[src/rtl/adc_scan_ctrl.sv]
// Scan controller for an LTC2308-style SAR ADC: round-robins over the enabled channels
// and delivers each conversion code through a valid/ready result register.
module adc_scan_ctrl #(
    parameter int CLK_DIV = 2,
    parameter int TCONV   = 80,
    parameter int TGAP    = 4
) (
    input  logic        CLOCK_50,
    input  logic        RESET_N,
    input  logic        enable,
    input  logic [7:0]  chan_mask,
    input  logic        uni,
    output logic        ADC_CS_N,
    output logic        ADC_SCLK,
    output logic        ADC_DIN,
    input  logic        ADC_DOUT,
    output logic        result_valid,
    input  logic        result_ready,
    output logic [11:0] result_data,
    output logic [2:0]  result_chan,
    output logic        overrun,
    input  logic        clear_overrun,
    output logic        busy
);

    typedef enum logic [1:0] {IDLE, CONV, SHIFT, GAP} state_t;

    localparam logic [9:0] CONV_LAST = 10'(TCONV - 1);
    localparam logic [9:0] GAP_LAST  = 10'(TGAP - 1);
    localparam logic [8:0] DIV_RISE  = 9'(CLK_DIV);
    localparam logic [8:0] DIV_LAST  = 9'(2 * CLK_DIV - 1);

    state_t      state_q, state_d;
    logic [9:0]  cnt_q, cnt_d;
    logic [8:0]  div_q, div_d;
    logic [3:0]  bit_q, bit_d;
    logic [10:0] sr_q, sr_d;
    logic [2:0]  cur_ch_q, cur_ch_d;
    logic        ptr_ok_q, ptr_ok_d;
    logic        cur_uni_q, cur_uni_d;
    logic [2:0]  prev_ch_q, prev_ch_d;
    logic        prev_ok_q, prev_ok_d;
    logic        valid_q, valid_d;
    logic [11:0] data_q, data_d;
    logic [2:0]  chan_q, chan_d;
    logic        ovr_q, ovr_d;

    logic [7:0]  above;
    logic [7:0]  cand;
    logic [2:0]  pick;
    logic [5:0]  cfg;
    logic        new_res;
    logic        start_ok;

    // Enabled channels strictly above the one sent last; empty until a channel has been sent.
    for (genvar gi = 0; gi < 8; gi++) begin : g_above
        assign above[gi] = chan_mask[gi] && ptr_ok_q && (gi > int'(cur_ch_q));
    end

    always_comb begin
        cand = (above != 8'd0) ? above : chan_mask;
        pick = 3'd0;
        for (int i = 7; i >= 0; i--) begin
            if (cand[i]) pick = 3'(i);
        end
    end

    assign start_ok = enable && (chan_mask != 8'd0);
    assign cfg      = {1'b1, cur_ch_q[0], cur_ch_q[2], cur_ch_q[1], cur_uni_q, 1'b0};

    always_comb begin
        state_d   = state_q;
        cnt_d     = cnt_q;
        div_d     = div_q;
        bit_d     = bit_q;
        sr_d      = sr_q;
        cur_ch_d  = cur_ch_q;
        ptr_ok_d  = ptr_ok_q;
        cur_uni_d = cur_uni_q;
        prev_ch_d = prev_ch_q;
        prev_ok_d = prev_ok_q;
        new_res   = 1'b0;

        case (state_q)
            IDLE: begin
                if (start_ok) begin
                    state_d   = CONV;
                    cnt_d     = 10'd0;
                    cur_ch_d  = pick;
                    ptr_ok_d  = 1'b1;
                    cur_uni_d = uni;
                    prev_ok_d = 1'b0;
                end
            end
            CONV: begin
                if (cnt_q == CONV_LAST) begin
                    state_d = SHIFT;
                    div_d   = 9'd0;
                    bit_d   = 4'd0;
                end else begin
                    cnt_d = cnt_q + 10'd1;
                end
            end
            SHIFT: begin
                div_d = div_q + 9'd1;
                if (div_q == DIV_RISE) begin
                    sr_d = {sr_q[9:0], ADC_DOUT};
                    // DOUT carries the answer to the previous frame's config word.
                    if (bit_q == 4'd11 && prev_ok_q) new_res = 1'b1;
                end
                if (div_q == DIV_LAST) begin
                    div_d = 9'd0;
                    if (bit_q == 4'd11) begin
                        state_d   = GAP;
                        cnt_d     = 10'd0;
                        prev_ch_d = cur_ch_q;
                        prev_ok_d = 1'b1;
                    end else begin
                        bit_d = bit_q + 4'd1;
                    end
                end
            end
            GAP: begin
                if (cnt_q == GAP_LAST) begin
                    if (start_ok) begin
                        state_d   = CONV;
                        cnt_d     = 10'd0;
                        cur_ch_d  = pick;
                        ptr_ok_d  = 1'b1;
                        cur_uni_d = uni;
                    end else begin
                        state_d = IDLE;
                    end
                end else begin
                    cnt_d = cnt_q + 10'd1;
                end
            end
            default: state_d = IDLE;
        endcase
    end

    always_comb begin
        valid_d = valid_q;
        data_d  = data_q;
        chan_d  = chan_q;
        ovr_d   = ovr_q;
        if (new_res) begin
            valid_d = 1'b1;
            data_d  = {sr_q, ADC_DOUT};
            chan_d  = prev_ch_q;
        end else if (valid_q && result_ready) begin
            valid_d = 1'b0;
        end
        // An overwrite wins over a simultaneous clear.
        if (new_res && valid_q && !result_ready) begin
            ovr_d = 1'b1;
        end else if (clear_overrun) begin
            ovr_d = 1'b0;
        end
    end

    always_ff @(posedge CLOCK_50 or negedge RESET_N) begin
        if (!RESET_N) begin
            state_q   <= IDLE;
            cnt_q     <= 10'd0;
            div_q     <= 9'd0;
            bit_q     <= 4'd0;
            sr_q      <= 11'd0;
            cur_ch_q  <= 3'd0;
            ptr_ok_q  <= 1'b0;
            cur_uni_q <= 1'b0;
            prev_ch_q <= 3'd0;
            prev_ok_q <= 1'b0;
            valid_q   <= 1'b0;
            data_q    <= 12'd0;
            chan_q    <= 3'd0;
            ovr_q     <= 1'b0;
        end else begin
            state_q   <= state_d;
            cnt_q     <= cnt_d;
            div_q     <= div_d;
            bit_q     <= bit_d;
            sr_q      <= sr_d;
            cur_ch_q  <= cur_ch_d;
            ptr_ok_q  <= ptr_ok_d;
            cur_uni_q <= cur_uni_d;
            prev_ch_q <= prev_ch_d;
            prev_ok_q <= prev_ok_d;
            valid_q   <= valid_d;
            data_q    <= data_d;
            chan_q    <= chan_d;
            ovr_q     <= ovr_d;
        end
    end

    assign ADC_CS_N     = (state_q == CONV);
    assign ADC_SCLK     = (state_q == SHIFT) && (div_q >= DIV_RISE);
    assign ADC_DIN      = (state_q == SHIFT) && (bit_q < 4'd6) && cfg[3'd5 - bit_q[2:0]];
    assign result_valid = valid_q;
    assign result_data  = data_q;
    assign result_chan  = chan_q;
    assign overrun      = ovr_q;
    assign busy         = (state_q != IDLE);

endmodule

[config.mk]
export PLATFORM = asap7
export DESIGN_NAME = adc_scan_ctrl
export DESIGN_NICKNAME = d
export VERILOG_FILES = /design/src/rtl/adc_scan_ctrl.sv
export SDC_FILE = /design/constraint.sdc
export NUM_CORES = 1
export LEC_CHECK = 0
export BUFFER_PORTS_ARGS = -buffer_cell BUFx2_ASAP7_75t_R
export CORE_AREA = 3 3 12.3 12.5
export CORNER = WC
export DETAILED_ROUTE_END_ITERATION = 8
export DIE_AREA = 0 0 15.3 15.5
export GPL_ROUTABILITY_DRIVEN = 1
export GPL_TIMING_DRIVEN = 0
export PLACE_DENSITY_LB_ADDON = 0.15
export SYNTH_ARGS = -nofsm -noshare
export SYNTH_HDL_FRONTEND = slang
export SYNTH_SLANG_ARGS = --single-unit
[constraint.sdc]
# times in ps, capacitances in fF
create_clock -name CLOCK_50 -period 670 [get_ports CLOCK_50]
set_clock_uncertainty 5 [all_clocks]
set_input_delay 100.5 -clock CLOCK_50 [delete_from_list [all_inputs] [get_ports CLOCK_50]]
set_output_delay 100.5 -clock CLOCK_50 [all_outputs]
set_load 2 [all_outputs]
==> results of run 1 <==
==> Yosys cell counts <==
| master | instances | area share |
|---|---|---|
| AND2x2 | 24 | 0.039 |
| AND2x4 | 1 | 0.0027 |
| AND3x1 | 11 | 0.018 |
| AND3x2 | 1 | 0.0019 |
| AND4x1 | 9 | 0.017 |
| AND4x2 | 1 | 0.0022 |
| AND5x2 | 2 | 0.011 |
| AO211x2 | 2 | 0.0086 |
| AO21x1 | 27 | 0.044 |
| AO221x1 | 2 | 0.0054 |
| AOI211x1 | 1 | 0.0032 |
| AOI21x1 | 20 | 0.043 |
| AOI22x1 | 1 | 0.0027 |
| BUFx2 | 5 | 0.0067 |
| BUFx3 | 7 | 0.011 |
| BUFx4f | 1 | 0.0022 |
| BUFx5 | 1 | 0.0022 |
| BUFx6f | 2 | 0.0054 |
| DFFASRHQNx1 | 62 | 0.43 |
| INVx1 | 43 | 0.035 |
| INVx2 | 2 | 0.0022 |
| INVx4 | 1 | 0.0016 |
| NAND2x1 | 26 | 0.042 |
| NAND2x2 | 2 | 0.0054 |
| NAND3x1 | 1 | 0.0030 |
| NOR2x1 | 15 | 0.024 |
| NOR2x2 | 1 | 0.0027 |
| NOR3x1 | 2 | 0.0059 |
| NOR3x2 | 1 | 0.0054 |
| OA211x2 | 7 | 0.015 |
| OA21x2 | 28 | 0.053 |
| OA22x2 | 1 | 0.0027 |
| OA31x2 | 4 | 0.016 |
| OAI21x1 | 22 | 0.047 |
| OAI22x1 | 5 | 0.013 |
| OR2x2 | 9 | 0.015 |
| OR3x1 | 12 | 0.019 |
| OR4x1 | 9 | 0.017 |
| OR4x2 | 1 | 0.0022 |
| OR5x1 | 2 | 0.0043 |
| OR5x2 | 1 | 0.0024 |
| TIEHIx1 | 1 | 0.00081 |
| XNOR2x2 | 1 | 0.0030 |
| XOR2x2 | 1 | 0.0030 |
==> cells by family (layout without fill, tap and decap cells) <==
logic type | Yosys count | count (layout) | synth area share
flops | 62 | 62 | 0.4338
simple gates | 131 | 131 | 0.2392
other cells | 1 | 62 | 0.0008073
xor+xnor | 2 | 2 | 0.005920
buf+inv | 62 | 118 | 0.06620
compound gates | 120 | 120 | 0.2540
==> power by group <==
group | switching (mW) | leakage [nW] | total (mW) | internal (mW)
Clock | 0.0320 | 24.6 | 0.0576 | 0.0256
Sequential | 0.000884 | 139 | 0.0581 | 0.0570
Combinational | 0.00604 | 606 | 0.0102 | 0.00360
Total | 0.0389 | 769 | 0.126 | 0.0862
==> routing by layer <==
layer  wire, µm  GRT usage  vias to the layer above
M1            -          -                     1463
M3          513     0.1046                      184
M4           98    0.01474                       32
M7            0          0                        -
M5           42    0.02037                        0
M2          352     0.1127                     2077
M6            0          0                        0
==> state kept, by name, indices dropped and copies added, names as in the netlist, 2 cells and up <==
| register | cells |
|---|---|
| prev_ch_q | 3 |
| bit_q | 4 |
| cur_ch_q | 3 |
| div_q | 9 |
| result_chan | 3 |
| cnt_q | 10 |
| sr_q | 11 |
| result_data | 12 |
| state_q | 2 |
==> cell type report <==
| cell class | instances | share of cell area |
|---|---|---|
| plain buffers | 16 | 0.02356 |
| clock buffers | 12 | 0.01898 |
| clock inverters | 4 | 0.005261 |
| inverters | 46 | 0.03271 |
| multi-input cells | 253 | 0.4243 |
| flip-flops and latches | 62 | 0.3687 |
| well taps | 68 | 0.03111 |
| tie cells | 62 | 0.04254 |
| repair buffers | 40 | 0.05284 |
==> critical path, delay by kind of cell, from the launching register on <==
kind | cells | cell delay, ps
buf+inv | 4 | 167
flops | 1 | 94
simple gates | 2 | 108
==> path summary, 6_finish.rpt <==
check	startpoint	endpoint	slack, ps
max in group asynchronous	RESET_N	bit_q[1]	511
max reg2reg	cnt_q[8]	cnt_q[1]	154
min in group CLOCK_50	clear_overrun	overrun	24
max	state_q[1]	ADC_DIN	99
min	RESET_N	overrun	13
min reg2reg	overrun	overrun	77
==> stage by stage <==
stage / worst slack [ps] / util / std cells / power (mW)
floorplan: 194.0 / - / 439 / 0.06530
CTS: 95.49 / 0.7511 / 562 / 0.1264
global placement: 170.8 / 0.7241 / 542 / 0.06891
detailed placement: 168.7 / 0.7312 / 544 / 0.06987
global route: 74.45 / 0.7520 / 563 / 0.1306
finish: 99.36 / 0.7520 / 563 / 0.1259
==> what timing repair did <==
item                                   in CTS  in global routing
gates resized for setup                     0                  0
hold buffers                                2                  1
endpoints found under the hold margin      16                  1
setup buffers                               0                  0
==> reports/qor.csv, run 1 <==
stage;metric;value;unit
synth;ys_seq_area_frac;0.4338;
final_layout;multiInputGateArea;27.05;µm²
synth;ys_seq_elements;62;
worst_setup_path;cp-start-kind;flip-flop;
grt;grt_pass1_wl;1642;µm
worst_setup_path;arrival;465;ps
timing;fin_setup_tns;0;ps
synth;syn_area;54.18;µm²
final_layout;final_cell_mix;62 x DFFASRHQNx1, 62 x TIEHIx1, 51 x BUFx2, 43 x INVx1, 28 x OA21x2;
synth;synthDistinctLibCells;44;
final_layout;ff_latch_area;23.50;µm²
power;vdd_drop_max;661.1;µV
final_layout;diodes;0;
clock_tree;htreeDepth;3;
placed_design;place.port_buffers;35;
timing;finalSetupViolations;0;
timing;period_share;0.8517;
placed_design;gp_congestion;0.5366;
grt;grtUsageTotal;0.05198;
worst_hold_path;hold_class;in -> async;
synth;ys_warn_count;1;
clock_tree;cts.reportedPaths.clkPinSlew;51;ps
worst_setup_path;cp_slowest_cell;DFFASRHQNx1;
timing;rsz0062_at_grt;false;
worst_setup_path;r2r_cells;6;
final_layout;fin_nets;505;
placed_design;dpl.hpwl;800.3;µm
run;drv_cap;0;
clock_tree;numCtsBuffers;9;
final_layout;final_layout_size_suffix_gt1_frac;0.3293;
final_layout;nFillCells;448;
timing;fmax;1752;MHz
timing;maxSlewHeadroom;0.6762;
clock_tree;cts.path.max_buffers;2;
synth;syn_avg_cell_area;0.1433;µm²
floorplan;coreArea;84.77;µm²
status;status;completed;
floorplan;die_h;15.50;µm
synth;synth_cells;378;
power;p_per_area;1974;nW/µm²
routing;drt_wl_total;1006;µm
power;leakage;768.8;nW
grt;grt_pass1_vias;3535;
worst_setup_path;endpoint_kind;primary output;
grt;grt_max_degree;25;
timing;finalCriticalPeriod;570.6;ps
timing;whs;12.81;ps
clock_tree;clock-sinks;62;
worst_setup_path;crit_path_frequent_cell;BUFx2;
worst_setup_path;max_stage_delay;94;ps
clock_tree;root_buffer;BUFx2;
routing;wl_per_cell;1.787;µm
worst_setup_path;critical_path_class;reg -> out;
routing;drtPass1Iterations;3;
clock_tree;clk_latency;96;ps
routing;antenna_left;0;
clock_tree;cts_tree;done;
worst_setup_path;worstPathRequired;565;ps
routing;viasPerCell;6.671;
worst_setup_path;crit_fanout;10;
final_layout;final_area;63.74;µm²
timing;worst_pin_slew;103.6;ps
floorplan;start_util;0.6391;
routing;route.detailed.drc;0;
routing;drt_iter0_markers;87;
timing;finalMaxSlewViolations;0;
worst_setup_path;worstPathCellList;BUFx3 > INVx2 > AND2x2 > BUFx2 > AND4x1 > BUFx2;
final_layout;area_growth;17.65;%
placed_design;postPlaceCellArea;61.98;µm²
floorplan;ios;36;
timing;hold_viol;0;
floorplan;die_area;237.2;µm²
floorplan;rows;34;
floorplan;die_x;15.30;µm
routing;num_vias;3756;
grt;gr-total-overflow;0;
No activity file was read; power rests on OpenSTA's default activity.
==> run 2: changes to the inputs <==
PLACE_DENSITY = 0.91   (was not set)
PLACE_DENSITY_LB_ADDON = not set   (was 0.15)
==> run 2 against run 1 <==
- setup slack lost 3.2 ps
- power is 2.8% lower
- die area unchanged
- sequential power is essentially flat
- first-iteration DRC count is 4.6% higher
- register-to-register slack improved by 5 ps
==> reports/qor.csv, run 2 (synthesis gave the netlist of run 1 again) <==
stage;metric;value;unit;change
timing;finalMaxSlewViolations;0;;unchanged
worst_setup_path;crit_fanout;10;;unchanged
grt;busiest_layer;M2;;
grt;grt_pass1_wl;1615;µm;-1.6%
worst_hold_path;hold_class;in -> reg;;
clock_tree;cts_tree;done;;
power;vdd_drop_max;729.0;µV;+10%
final_layout;diodes;0;;unchanged
routing;drt_wl_total;998;µm;-0.80%
worst_setup_path;cp-start-kind;flip-flop;;
worst_setup_path;endpoint_kind;primary output;;
timing;period_share;0.8564;;+0.004722
floorplan;rows;34;;unchanged
final_layout;nFillCells;399;;-11%
floorplan;ios;36;;unchanged
placed_design;dp_slack;171.1;ps;+2.438 ps
grt;gr-total-overflow;0;;unchanged
grt;use_m4;0.01625;;+0.001507
timing;rsz0062_at_grt;false;;
final_layout;final_area;63.67;µm²;-0.11%
worst_setup_path;arrival;468;ps;+3 ps
clock_tree;numCtsBuffers;9;;unchanged
run;drv_cap;0;;unchanged
clock_tree;root_buffer;BUFx2;;
worst_setup_path;critical_path_class;reg -> out;;
floorplan;die_area;237.2;µm²;unchanged
clock_tree;clk_latency;100;ps;+4 ps
grt;gr-usage-m2;0.1097;;-0.002961
placed_design;postPlaceCellArea;61.98;µm²;unchanged
timing;fmax;1743;MHz;-0.55%
final_layout;final_cell_mix;62 x DFFASRHQNx1, 62 x TIEHIx1, 52 x BUFx2, 43 x INVx1, 28 x OA21x2;;
floorplan;start_util;0.6391;;unchanged
timing;finalSetupViolations;0;;unchanged
clock_tree;cts_setup_buffers;0;;unchanged
placed_design;dpl.hpwl;809;µm;+1.1%
clock_tree;htreeDepth;3;;unchanged
clock_tree;cts.path.max_buffers;2;;unchanged
routing;route.detailed.drc;0;;unchanged
worst_setup_path;worstPathRequired;565;ps;about the same
grt;grt_pass1_vias;3406;;-3.6%
routing;drt_iter0_markers;91;;+4.6%
grt;grt_max_degree;25;;unchanged
floorplan;die_x;15.30;µm;unchanged
final_layout;area_growth;17.52;%;
placed_design;gp_congestion;0.5618;;+4.7%
status;status;completed;;
clock_tree;clock-sinks;62;;unchanged
timing;fin_setup_tns;0;ps;unchanged
power;p_per_area;1922;nW/µm²;-2.6%
final_layout;final_layout_size_suffix_gt1_frac;0.3306;;+0.001352
timing;setup_slack;96.19;ps;-3.164 ps
clock_tree;hold_buffers;2;;unchanged
timing;maxSlewHeadroom;0.6812;;+0.004987
placed_design;place.port_buffers;35;;unchanged
routing;viasPerCell;6.803;;+2.0%
floorplan;die_h;15.50;µm;unchanged
clock_tree;postCtsResizedCells;0;;unchanged
routing;drtPass1Iterations;4;;+1
grt;grtUsageTotal;0.05077;;-0.001203
final_layout;largest_register_ffs;12;;unchanged
timing;hold_viol;0;;unchanged
routing;num_vias;3837;;+2.2%
floorplan;coreArea;84.77;µm²;unchanged
clock_tree;cts.reportedPaths.clkPinSlew;55;ps;+3 ps
power;leakage;766.7;nW;-0.28%
grt;m3_usage;0.1029;;-0.001734
timing;worst_pin_slew;102.0;ps;-1.596 ps
routing;antenna_left;0;;unchanged
routing;wl_per_cell;1.770;µm;-0.97%
final_layout;fin_nets;506;;+0.20%
timing;finalCriticalPeriod;573.8;ps;+3.164 ps
-- run 2: cell types whose count changed in the layout (fill, tap and decap cells not counted), sizes merged --
cell,delta
INV,+2
BUF,-1
-- run 2: stage by stage --
step           power (mW)  utilization  hold WS (ps)  cells
3_3_place_gp      0.06891       0.7241         76.60    542
3_5_place_dp      0.06989       0.7312         78.37    544
2_1_floorplan     0.06530            -         67.25    439
6_report           0.1224       0.7511         19.16    564
5_1_grt            0.1260       0.7511         12.44    564
4_1_cts            0.1222       0.7494         1.944    562
-- run 2: worst paths after layout --
kind | startpoint | end | slack, ps | depth (start not counted)
max reg2reg | cnt_q[7] | cnt_q[1] | 159 | 6
max in group asynchronous | RESET_N | cnt_q[3] | 490 | 5
min reg2reg | overrun | overrun | 77 | 1
min in group asynchronous | RESET_N | result_data[5] | 30 | 3
max | state_q[1] | ADC_DIN | 96 | 6
min | clear_overrun | overrun | 19 | 3
-- run 2: layer usage --
layer | wire (µm) | vias to the layer above
M4 | 93 | 37
M7 | 0 | -
M6 | 0 | 0
M3 | 509 | 245
M5 | 40 | 0
M2 | 354 | 2090
M1 | - | 1465
-- run 2: power breakdown --
group / switching [mW] / total (mW) / internal [mW]
Sequential: 0.000909 / 0.0581 / 0.0570
Combinational: 0.00611 / 0.0104 / 0.00366
Clock: 0.0345 / 0.0540 / 0.0194
Total: 0.0415 / 0.122 / 0.0801
-- run 2: cell type report --
cell class,count,area (µm²),area share
sequential,62,23.50,0.3691
inverter,46,2.085,0.03275
tie,62,2.712,0.04259
multi-input combinational,253,27.05,0.4248
tap,68,1.983,0.03114
buffer,16,1.502,0.02359
clock buffer,10,0.8602,0.01351
timing repair buffer,41,3.441,0.05404
clock inverter,6,0.5395,0.008473
-- run 2: worst max-delay path, stage by stage (launching register included) --
cell	delay, ps
DFFASRHQNx1	96
BUFx3	45
INVx2	27
AND2x2	53
BUFx2	58
AND4x1	55
BUFx2	35
==> run 3: changes to the inputs <==
CORE_AREA = 3 3 14.8 15   (was 3 3 12.3 12.5)
DIE_AREA = 0 0 17.8 18   (was 0 0 15.3 15.5)
PLACE_DENSITY = 0.63   (was 0.91)
==> run 3 against run 2 <==
- global-route usage is 1.1 points lower
- sequential cell count is the same
- final area rose by 0.85%
- sequential power about the same
- critical path type unchanged
- highest routed layer unchanged
==> reports/qor.csv, run 3 (synthesis gave the netlist of run 1 again) <==
stage;metric;value;unit;change
status;status;completed;;
clock_tree;cts.reportedPaths.clkPinSlew;33;ps;-22 ps
final_layout;largest_register_ffs;12;;unchanged
grt;grtUsageTotal;0.04020;;-0.01057
routing;route.detailed.drc;0;;unchanged
grt;grt_max_degree;30;;+20%
floorplan;die_x;17.80;µm;+16%
worst_setup_path;endpoint;ADC_DIN;;
timing;period_share;0.8425;;-0.01388
worst_hold_path;hold_class;in -> reg;;
timing;fmax;1771;MHz;+1.6%
floorplan;ios;36;;unchanged
worst_setup_path;endpoint_kind;primary output;;
power;p_per_area;1984;nW/µm²;+3.2%
final_layout;fin_nets;503;;-0.59%
worst_setup_path;worstPathRequired;565;ps;about the same
clock_tree;cts_tree;done;;
routing;drt_wl_total;1036;µm;+3.8%
clock_tree;cts_setup_buffers;0;;unchanged
routing;wl_m3;487;µm;-4.3%
routing;drt_iter0_markers;63;;-31%
grt;grt_pass1_vias;3463;;+1.7%
clock_tree;clk_latency;92;ps;-8 ps
timing;rsz0062_at_grt;false;;
placed_design;dpl.hpwl;820.7;µm;+1.4%
worst_setup_path;worstPathCellList;BUFx3 > INVx2 > AND2x2 > BUFx2 > AND4x1 > BUFx2;;
placed_design;gp_congestion;0.5599;;-0.34%
grt;gr-total-overflow;0;;unchanged
routing;drtPass1Iterations;3;;-1
worst_setup_path;r2r_end;cnt_q[1];;
routing;wl_m2;423;µm;+19%
timing;maxSlewHeadroom;0.6758;;-0.005457
clock_tree;cts.path.max_buffers;2;;unchanged
run;drv_cap;0;;unchanged
timing;fin_setup_tns;0;ps;unchanged
routing;num_vias;3668;;-4.4%
timing;hold_viol;0;;unchanged
worst_setup_path;critical_path_class;reg -> out;;
floorplan;coreArea;136.7;µm²;+61%
timing;finalCriticalPeriod;564.5;ps;-9.300 ps
floorplan;start_util;0.3964;;-0.2427
final_layout;final_cell_mix;62 x DFFASRHQNx1, 62 x TIEHIx1, 43 x INVx1, 41 x BUFx2, 28 x OA21x2;;
final_layout;area_growth;18.52;%;
clock_tree;htreeDepth;3;;unchanged
clock_tree;postCtsResizedCells;0;;unchanged
floorplan;die_area;320.4;µm²;+35%
floorplan;die_h;18;µm;+16%
final_layout;fin_cells;579;;+2.7%
routing;viasPerCell;6.335;;-6.9%
worst_setup_path;crit_start;state_q[1];;
clock_tree;root_buffer;BUFx4;;
clock_tree;clock-sinks;62;;unchanged
grt;grt_pass1_wl;1702;µm;+5.4%
worst_setup_path;r2r-start;cnt_q[8];;
routing;wl_per_cell;1.789;µm;+1.1%
worst_setup_path;crit_fanout;10;;unchanged
floorplan;rows;43;;+26%
final_layout;final_layout_size_suffix_gt1_frac;0.3266;;-0.004073
routing;antenna_left;0;;unchanged
routing;dr_wl_m4;73;µm;-22%
worst_setup_path;max_stage_delay;89;ps;-7 ps
timing;finalSetupViolations;0;;unchanged
final_layout;diodes;0;;unchanged
routing;top_layer;M5;;
power;leakage;769.1;nW;+0.32%
placed_design;place.port_buffers;35;;unchanged
worst_setup_path;regToRegSetupSlack;161;ps;+3 ps
timing;finalMaxSlewViolations;0;;unchanged
timing;worst_pin_slew;103.8;ps;+1.746 ps
worst_setup_path;r2r_cells;6;;unchanged
worst_setup_path;arrival;459;ps;-9 ps
worst_hold_path;whs_path_depth;2;;-1
worst_hold_path;min_from;clear_overrun;;
clock_tree;hold_buffers;1;;-1
worst_setup_path;cp_slowest_cell;DFFASRHQNx1;;
worst_setup_path;cp-start-kind;flip-flop;;
power;vdd_drop_max;921.6;µV;+26%
clock_tree;numCtsBuffers;9;;unchanged
worst_setup_path;crit_path_frequent_cell;BUFx2;;
placed_design;post-place-cells;562;;+3.3%
## run 3: cell types whose count changed in the layout (fill, tap and decap cells not counted), sizes merged
| cell | change |
|---|---|
| INV | -1 |
| BUF | -2 |
## run 3: final cells by class
cell class                      count  area, µm²
Inverter                           46      2.085
Sequential cell                    62      23.50
Timing Repair Buffer               38      3.281
Clock inverter                      5     0.4082
Clock buffer                       11      1.166
Multi-Input combinational cell    253      27.05
Tie cell                           62      2.712
Fill cell                         708      72.46
Tap cell                           86      2.508
Buffer                             16      1.502
## run 3: critical path: cells and delay by family, from the launching register on
kind,cells,cell delay (ps)
buffers and inverters,4,166
AND/OR/NAND/NOR,2,110
flip-flops,1,89
## run 3: report_power, final
group	switching [mW]	total, mW	internal, mW
registers	0.000866	0.0583	0.0573
clock network	0.0322	0.0589	0.0267
logic	0.00599	0.0102	0.00358
total	0.0390	0.127	0.0876
## run 3: metrics by stage
step / power, mW / cell area (µm²) / setup slack, ps / utilization / hold WS [ps]
floorplan: 0.06530 / 56.85 / 194.0 / - / 67.25
global placement: 0.06903 / 61.91 / 170.8 / 0.4530 / 77.10
detailed placement: 0.07003 / 62.56 / 166.1 / 0.4578 / 78.32
CTS: 0.1287 / 64.21 / 99.53 / 0.4698 / 6.701
global route: 0.1324 / 64.21 / 83.29 / 0.4698 / 2.948
finish: 0.1274 / 64.21 / 105.5 / 0.4698 / 9.843
## run 3: how the worst min path moves through the flow
stage / endpoint / slack, ps
2_1_floorplan: bit_q[0] / 67
4_1_cts: overrun / 7
5_1_grt: overrun / 3
3_5_place_dp: overrun / 78
3_3_place_gp: overrun / 77
6_report: overrun / 10
## run 3: metal layers
| layer | vias to the layer above | track usage |
|---|---|---|
| M4 | 32 | 0.01604 |
| M7 | - | 0 |
| M3 | 145 | 0.07482 |
| M5 | 0 | 0.01564 |
| M6 | 0 | 0 |
| M1 | 1459 | - |
| M2 | 2032 | 0.09007 |
